[config.mk]
export PLATFORM = ihp-sg13g2
export DESIGN_NAME = ccff_chain_loader_flat
export DESIGN_NICKNAME = d
export VERILOG_FILES = /design/src/rtl/ccff_chain_loader_pkg.sv /design/src/rtl/ccff_chain_loader_if.sv /design/src/rtl/ccff_crc16_serial.sv /design/src/rtl/ccff_chain_loader.sv /design/src/flat_wrapper.sv
export SDC_FILE = /design/constraint.sdc
export NUM_CORES = 1
export LEC_CHECK = 0
export BUFFER_PORTS_ARGS = -buffer_cell sg13g2_buf_2
export CORE_ASPECT_RATIO = 1.2
export CORE_MARGIN = 24
export CORE_UTILIZATION = 55
export DETAILED_ROUTE_END_ITERATION = 8
export PLACE_DENSITY = 0.84
export SLEW_MARGIN = 15
export SYNTH_ARGS = -nofsm -noshare
export SYNTH_HDL_FRONTEND = slang
export SYNTH_HIERARCHICAL = 1
export SYNTH_SLANG_ARGS = --single-unit
export TNS_END_PERCENT = 1
[constraint.sdc]
create_clock -name prog_clk -period 1.81 [get_ports prog_clk]
set_input_delay 0.4525 -clock prog_clk [delete_from_list [all_inputs] [get_ports prog_clk]]
set_output_delay 0.4525 -clock prog_clk [all_outputs]
set_load 0.05 [all_outputs]
[src/rtl/ccff_chain_loader_pkg.sv]
// Shared configuration-chain definitions: loader state encoding and the CRC-16-CCITT
// constants plus a single-bit CRC step used by both the serial CRC and the final compare.
package fpga_cfg_pkg;

  typedef enum logic [1:0] {
    IDLE   = 2'd0,
    LOAD   = 2'd1,
    VERIFY = 2'd2,
    DONE   = 2'd3
  } state_t;

  localparam logic [15:0] CRC16_POLY = 16'h1021;
  localparam logic [15:0] CRC16_INIT = 16'hFFFF;

  function automatic logic [15:0] crc16_step(input logic [15:0] crc, input logic bit_in);
    logic fb;
    fb = crc[15] ^ bit_in;
    return {crc[14:0], 1'b0} ^ (fb ? CRC16_POLY : 16'h0000);
  endfunction

endpackage

[src/rtl/ccff_chain_loader_if.sv]
// Configuration word stream into the chain loader.
interface ccff_chain_loader_if #(
  parameter int WORD_W = 32
);
  // A word transfers on a rising clock edge where cfg_valid && cfg_ready; the source
  // may raise cfg_valid at any time, cfg_ready is a pure function of loader state.
  logic [WORD_W-1:0] cfg_data;
  logic              cfg_valid;
  logic              cfg_ready;

  modport master (output cfg_data, output cfg_valid, input cfg_ready);
  modport slave  (input cfg_data, input cfg_valid, output cfg_ready);
endinterface

[src/rtl/ccff_crc16_serial.sv]
// Bit-serial CRC-16-CCITT accumulator; clear has priority over an update.
module ccff_crc16_serial
  import fpga_cfg_pkg::*;
(
  input  logic        clk,
  input  logic        reset,
  input  logic        clear,
  input  logic        en,
  input  logic        bit_in,
  output logic [15:0] crc
);

  always_ff @(posedge clk or posedge reset) begin
    if (reset) begin
      crc <= CRC16_INIT;
    end else if (clear) begin
      crc <= CRC16_INIT;
    end else if (en) begin
      crc <= crc16_step(crc, bit_in);
    end
  end

endmodule

[src/rtl/ccff_chain_loader.sv]
// Serialises configuration words MSB-first into the ccff scan chain, with an optional
// recirculating verify pass that compares CRCs of loaded and returned bits.
module ccff_chain_loader
  import fpga_cfg_pkg::*;
#(
  parameter int  CHAIN_LEN = 64,
  parameter int  WORD_W    = 32,
  localparam int CNT_W     = $clog2(CHAIN_LEN + 1)
) (
  input  logic             prog_clk,
  input  logic             pReset,
  ccff_chain_loader_if.slave cfg,
  input  logic             start,
  input  logic             verify_en,
  output logic             ccff_head,
  output logic             ccff_shift_en,
  input  logic             ccff_tail,
  output logic             busy,
  output logic             done,
  output logic             crc_ok,
  output logic             crc_err,
  output logic [CNT_W-1:0] bit_count,
  output state_t           state
);

  localparam int BL_W = $clog2(WORD_W + 1);

  logic [WORD_W-1:0] word_buf;
  logic [BL_W-1:0]   bits_left;
  logic              verify_q;
  logic [15:0]       crc_load;
  logic [15:0]       crc_vfy;
  logic              start_acc;
  logic              load_shift;
  logic              need_more;
  logic              last_bit;
  logic              accept;

  always_comb begin
    start_acc  = start && ((state == IDLE) || (state == DONE));
    load_shift = (state == LOAD) && (bits_left != '0) && (32'(bit_count) < 32'(CHAIN_LEN));
    // Bits already shifted plus bits still buffered tell whether another word is due.
    need_more  = (32'(bit_count) + 32'(bits_left)) < 32'(CHAIN_LEN);
    last_bit   = (bit_count == CNT_W'(CHAIN_LEN - 1));
    ccff_shift_en = load_shift || (state == VERIFY);
    ccff_head  = 1'b0;
    if (state == LOAD) begin
      ccff_head = word_buf[WORD_W-1];
    end else if (state == VERIFY) begin
      ccff_head = ccff_tail;
    end
    busy = (state == LOAD) || (state == VERIFY);
    done = (state == DONE);
  end

  assign cfg.cfg_ready = (state == LOAD) && need_more &&
                         ((bits_left == '0) || ((bits_left == BL_W'(1)) && load_shift));
  assign accept = cfg.cfg_valid && cfg.cfg_ready;

  always_ff @(posedge prog_clk or posedge pReset) begin
    if (pReset) begin
      state     <= IDLE;
      bit_count <= '0;
      word_buf  <= '0;
      bits_left <= '0;
      verify_q  <= 1'b0;
      crc_ok    <= 1'b0;
      crc_err   <= 1'b0;
    end else begin
      case (state)
        IDLE, DONE: begin
          if (start) begin
            state     <= LOAD;
            bit_count <= '0;
            bits_left <= '0;
            verify_q  <= verify_en;
            crc_ok    <= 1'b0;
            crc_err   <= 1'b0;
          end
        end
        LOAD: begin
          // A refill on the last buffered bit replaces the shift, so no bubble appears.
          if (accept) begin
            word_buf  <= cfg.cfg_data;
            bits_left <= BL_W'(WORD_W);
          end else if (load_shift) begin
            word_buf  <= word_buf << 1;
            bits_left <= bits_left - 1'b1;
          end
          if (load_shift) begin
            bit_count <= bit_count + 1'b1;
            if (last_bit) begin
              bits_left <= '0;
              if (verify_q) begin
                state     <= VERIFY;
                bit_count <= '0;
              end else begin
                state <= DONE;
              end
            end
          end
        end
        VERIFY: begin
          bit_count <= bit_count + 1'b1;
          if (last_bit) begin
            // The verify CRC register has not absorbed the final tail bit yet.
            state   <= DONE;
            crc_ok  <= (crc_load == crc16_step(crc_vfy, ccff_tail));
            crc_err <= (crc_load != crc16_step(crc_vfy, ccff_tail));
          end
        end
        default: state <= IDLE;
      endcase
    end
  end

  ccff_crc16_serial u_crc_load (
    .clk    (prog_clk),
    .reset  (pReset),
    .clear  (start_acc),
    .en     (load_shift),
    .bit_in (ccff_head),
    .crc    (crc_load)
  );

  ccff_crc16_serial u_crc_vfy (
    .clk    (prog_clk),
    .reset  (pReset),
    .clear  (start_acc),
    .en     (state == VERIFY),
    .bit_in (ccff_tail),
    .crc    (crc_vfy)
  );

endmodule

[src/flat_wrapper.sv]
// flat-port wrapper written by rule: the top's interface ports become plain ports
module ccff_chain_loader_flat import fpga_cfg_pkg::*;
#(
  parameter int  CHAIN_LEN = 64,
  parameter int  WORD_W    = 32,
  localparam int CNT_W     = $clog2(CHAIN_LEN + 1)
)
  (prog_clk, pReset, start, verify_en, ccff_head, ccff_shift_en, ccff_tail, busy, done, crc_ok, crc_err, bit_count, state, cfg_cfg_data, cfg_cfg_valid, cfg_cfg_ready);
  ccff_chain_loader_if #(.WORD_W(WORD_W)) cfg_i ();
  input  logic prog_clk;
  input  logic pReset;
  input  logic start;
  input  logic verify_en;
  output logic ccff_head;
  output logic ccff_shift_en;
  input  logic ccff_tail;
  output logic busy;
  output logic done;
  output logic crc_ok;
  output logic crc_err;
  output logic [CNT_W-1:0] bit_count;
  output state_t state;
  input wire logic [$bits(cfg_i.cfg_data)-1:0] cfg_cfg_data;
  input wire logic [$bits(cfg_i.cfg_valid)-1:0] cfg_cfg_valid;
  output wire logic [$bits(cfg_i.cfg_ready)-1:0] cfg_cfg_ready;
  assign cfg_i.cfg_data = cfg_cfg_data;
  assign cfg_i.cfg_valid = cfg_cfg_valid;
  assign cfg_cfg_ready = cfg_i.cfg_ready;
  ccff_chain_loader #(.CHAIN_LEN(CHAIN_LEN), .WORD_W(WORD_W)) u_core (.prog_clk(prog_clk), .pReset(pReset), .cfg(cfg_i), .start(start), .verify_en(verify_en), .ccff_head(ccff_head), .ccff_shift_en(ccff_shift_en), .ccff_tail(ccff_tail), .busy(busy), .done(done), .crc_ok(crc_ok), .crc_err(crc_err), .bit_count(bit_count), .state(state));
endmodule
### Yosys cells after proc, flatten, opt, wreduce, memory -nomap -nowiden

Index checks and enable logic that the tools add are counted.

* register bits: 82
* logic and storage cells: 87
* bits of input ports: 38
* output and inout port bits: 16

* add/subtract/negate cells: 3
* bitwise operators: 4
* eq/ne operators: 11
* order comparisons: 2
* muxes and demuxes: 32
* reductions and logical operators: 26

Operators with widths (count)
* 16-bit 2-to-1 mux: 4
* 32-bit 2-to-1 mux: 2
* 32-bit by 7-bit < comparator with 1-bit output, second input constant: 1
* 6-bit 2-to-1 mux: 5
* 7-bit 2-to-1 mux: 4
* 13-bit 2-to-1 mux: 2
* 7-bit one-hot mux with 3 select lines: 1
* 16-bit == test: 1
* 16-bit inequality test: 1
* 16-bit by 13-bit bitwise XOR with 16-bit output: 1
* 16-bit bitwise XOR: 1
* 6-bit one-hot mux with 2 select lines: 1
* 2-bit nonzero test: 5
* 7-bit by 6-bit adder with 8-bit output: 1
* 2-bit 2-to-1 mux: 4
* 2-bit AND reduction: 4
* 7-bit by 1-bit adder with 7-bit output, second input constant: 1
* 7-bit by 6-bit == test with 1-bit output, second input constant: 1
* 1-bit logical AND: 7
* 7-bit < comparator, second input constant: 1
* 6-bit by 1-bit == test with 1-bit output, second input constant: 1
* 6-bit zero test: 1
* 1-bit 2-to-1 mux: 6
* 2-bit by 1-bit inequality test with 1-bit output, second input constant: 3
* 13 further kinds: 19

### Longest topological paths before layout

* word-level depth: 11
* gate-level depth with buffers: 10
* depth with buffers taken out: 7

### Modules after synthesis

Netlist, hierarchy kept.

By module, submodules not included
* ccff_chain_loader: sequential area each 2449.4 µm², times used 1, area each 5212.5 µm², cells each 268
* ccff_crc16_serial: sequential area each 783.8 µm², times used 2, area each 1353.5 µm², cells each 86

### Worst setup path after synthesis

Ideal clock, no wire load.

* path kind: flip-flop to output port
* start point: register u_core.state[0]
* end point: output port ccff_shift_en
* buffers on the path: 0
* required time: 1.357 ns
* data arrival time: 1.165 ns
* cell stages (with the launch flop): 4
* setup slack: 0.192 ns
* path through: dfrbpq_1 > nor2b_1 > nand2_1 > o21ai_1

* word-level cells in the longest chain between the ends: 4
* elaborated cells between the ends (all ways): 5
* those cells by class: eq/ne (2); reduce/logical (3)

RTL lines
* start, declared: RTL line ccff_chain_loader.sv:23 `output state_t state`
* start signal, assigned: RTL line ccff_chain_loader.sv:62 `state <= IDLE;`
* start signal, assigned: RTL line ccff_chain_loader.sv:73 `state <= LOAD;`
* start signal, assigned: RTL line ccff_chain_loader.sv:95 `state <= VERIFY;`
* 2-bit by 1-bit == test with 1-bit output: RTL line ccff_chain_loader.sv:41 `load_shift = (state == LOAD) && (bits_left != '0) && (32'(bit_count) < 32'(CHAIN_LEN));`
* 1-bit logical AND (2 in series): RTL line ccff_chain_loader.sv:41
* 1-bit logical OR (*): RTL line ccff_chain_loader.sv:45 `ccff_shift_en = load_shift || (state == VERIFY);`
* end, declared: RTL line flat_wrapper.sv:15 `output logic ccff_shift_en;`

Every way passes the cells marked *; elsewhere a longest branch is shown, timed or not.

### Worst setup path after layout

* start point: register u_core.bit_count[1]
* end point: output port cfg_cfg_ready

* word-level cells in the longest chain between the ends: 5
* elaborated cells between the ends (all ways): 8
* those cells by class: add/sub (1); order compare (2); reduce/logical (5)

RTL lines
* start, declared: RTL line ccff_chain_loader.sv:22 `output logic [CNT_W-1:0] bit_count,`
* start signal, assigned: RTL line ccff_chain_loader.sv:91 `bit_count <= bit_count + 1'b1;`
* start signal, assigned: RTL line ccff_chain_loader.sv:104 `bit_count <= bit_count + 1'b1;`
* parallel branches: the longest is 4 deep, another holds 32-bit by 7-bit < comparator with 1-bit output
* 1-bit logical AND (*): RTL line ccff_chain_loader.sv:56 `assign cfg.cfg_ready = (state == LOAD) && need_more &&`
* end, declared: RTL line flat_wrapper.sv:25 `output wire logic [$bits(cfg_i.cfg_ready)-1:0] cfg_cfg_ready;`

Mark *: on every way between the ends.

==> results.py <==
metrics = {
    "routing": {
        "firstDrtPassIters": 4,
        "top_layer": "Metal4",
        "wl_metal3_um": 5580,
        "wl_per_cell_um": 25.7,
        "drtIter0Drc": 238,
        "drt-total-wl_um": 14300,
        "wl_metal2_um": 8070,
        "drc": 0,
        "vias_per_cell": 6.19,
        "vias": 3437,
        "final_antenna_net_count": 0,
        "wl_metal4_um": 627,
    },
    "layout": {
        "final_common_cell": "dfrbpq_1",
        "nets": 581,
        "final_cell_mix": "dfrbpq_1 (79), mux2_1 (66), inv_1 (60), buf_2 (54), buf_1 (41)",
        "n_fill_cell": 673,
        "multi_input_area_mm2": 0.00345,
        "drive_gt1_share_pct": 16.8,
        "area_delta_synth_final_pct": 15.2,
        "register_area_mm2": 0.00402,
        "stdcell_area_mm2": 0.00912,
        "n_antenna_cell": 0,
    },
    "die": {
        "n_tap_cell": 0,
        "die_w_um": 158,
        "die_y_um": 179,
        "start_util_pct": 56.3,
        "die-area_mm2": 0.0283,
        "ios": 54,
        "rows": 34,
        "core_area_mm2": 0.0141,
    },
    "status": {
        "violations": "max-fanout violations",
        "status": "complete, but fails checks",
    },
    "critical_path": {
        "end_kind": "output pin",
        "cp-start-kind": "register",
        "critical_path_class": "register to output pin",
        "r2r_slack_ns": 0.23,
        "worstPathRequired_ns": 1.36,
        "cp_max_fo": 7,
        "worstPathArrival_ns": 1.28,
        "reg2reg_depth": 7,
    },
    "timing": {
        "whs_ns": 0.298,
        "drv_fanout": 1,
        "max_freq_mhz": 577,
        "fin_crit_sh_pct": 95.7,
        "tightest_slew_ns": 0.254,
        "layout_min_cycle_time_ns": 1.73,
        "fin_ws_ns": 0.0779,
        "fin_skew_ns": 0.00653,
        "hold_viol": 0,
        "setup_viol": 0,
        "slew_viol_final": 0,
        "slew_headroom_pct": 89.9,
    },
    "synthesis": {
        "ys.warnings.count": 6,
        "synth-main-ff-cell": "dfrbpq_1",
        "post_synth_num_cell_types": 33,
        "yosysTopAreaCell": "dfrbpq_1",
        "synth_top_area_share_pct": 50.7,
        "syn_area_mm2": 0.00792,
        "syn_nets": 478,
        "synth.yosys.seq_area_share_pct": 50.7,
        "synth_area_leaders": "dfrbpq_1 (51%), mux2_1 (15%), a21oi_1 (4.4%)",
        "synthCells": 440,
        "synth-seq-cells": 82,
        "synth_area_per_cell_um2": 18.0,
    },
    "clocking": {
        "h-tree-depth": 4,
        "clk_latency_ns": 0.34,
        "numCtsBuffers": 17,
        "cts.path.max_buffers": 2,
        "cts.sinks": 82,
        "root_buffer": "buf_4",
        "cts_tree": "done",
        "clk_pin_slew_worst_paths_ns": 0.03,
    },
    "grt": {
        "grt_pass1_vias": 3501,
        "antenna_found_initial": 0,
        "gr-total-overflow": 0,
        "grt_pass1_wl_um": 22100,
        "grt.total_usage_pct": 6.93,
        "grt_max_degree": 17,
    },
    "power": {
        "finalPower_mw": 7.01,
        "vdd_drop_max_v": 0.00759,
        "leakagePower_nw": 369,
        "cellPowerDensity_mw_per_mm2": 769,
    },
    "placement": {
        "hpwl_um": 11000,
        "placed_area_mm2": 0.00854,
        "place_ws_ns": 0.240,
        "finalWeightedCongestion": 0.501,
        "numPortBuffers": 53,
    },
    "hold_path": {
        "holdPathStages": 2,
        "hp-class": "register to register",
    },
    "job": {
        "drv_cap": 0,
    },
}
-- cell usage after synthesis (6+ instances only) --
cell	count
nand2b_1	29
nand3_1	6
xnor2_1	11
inv_1	47
mux2_1	66
nor2_1	12
or2_1	6
nand2_1	36
xor2_1	11
a21oi_1	38
o21ai_1	27
nor3_1	7
buf_2	7
dfrbpq_1	82
a22oi_1	6
-- layer usage --
metal	GRT usage (%)	vias to the layer above
Metal1	-	1777
Metal2	19.0	1549
Metal3	9.58	111
Metal4	0.293	0
Metal5	0	-
-- cell type report --
cell class	instances	share of cell area, %
clock inverters	14	0.835
inverters	48	2.94
flip-flops and latches	82	44.1
multi-input cells	293	37.8
repair buffers	101	9.98
clock buffers	17	4.30
-- registers in the layout (all words and copies together) (netlist names) --
register               cells
u_core/word_buf           32
u_core/u_crc_load/crc     16
u_core/u_crc_vfy/crc      16
u_core/bit_count           7
u_core/bits_left           6
u_core/state               2
u_core/crc_err             1
u_core/crc_ok              1
u_core/verify_q            1
-- per-stage QoR --
stage / cells / TNS (ns) / utilization [%]
finish: 555 / 0 / 64.9
global route: 555 / -0.0202 / 64.9
CTS: 550 / 0 / 64.1
detailed placement: 519 / 0 / 60.7
global placement: 519 / 0 / 60.7
floorplan: 440 / 0 / -
-- worst paths after layout --
path / from / to
setup / recovery: u_core/bit_count[1] / cfg_cfg_ready
max in group asynchronous: pReset / u_core/word_buf[21]
setup reg to reg: u_core/bits_left[1] / u_core/word_buf[12]
min in group asynchronous: pReset / u_core/u_crc_vfy/crc[0]
hold reg to reg: u_core/u_crc_load/crc[0] / u_core/u_crc_load/crc[1]
hold / removal: u_core/u_crc_load/crc[0] / u_core/u_crc_load/crc[1]
-- critical path: stages (launching register included) --
cell and delay (ns):
dfrbpq_2 0.21, and2_2 0.11, a21o_1 0.11, a221oi_1 0.16
or2_1 0.13, and3_1 0.12, buf_8 0.09
-- power breakdown --
| part | switching [mW] | total, mW | internal (mW) |
|---|---|---|---|
| logic | 1.09 | 2.34 | 1.25 |
| registers | 0.265 | 3.50 | 3.23 |
| clock network | 0.480 | 1.17 | 0.689 |
-- what timing repair did --
action / CTS / global route
setup buffers: 0 / 5
gates resized for setup: 4 / 12
hold buffers: 0 / 0
setup endpoints to repair: 2 / 3
pin swaps: 2 / 6
-- logic make-up after synthesis --
kind of cell | Yosys count | synth area share [%]
XOR/XNOR | 22 | 4.03
flip-flops | 82 | 50.7
AND/OR/NAND/NOR | 126 | 14.2
buffers and inverters | 65 | 6.16
AO/OA/AOI/OAI | 77 | 9.25
multiplexers | 68 | 15.6
(Power assumes the default switching activity.)
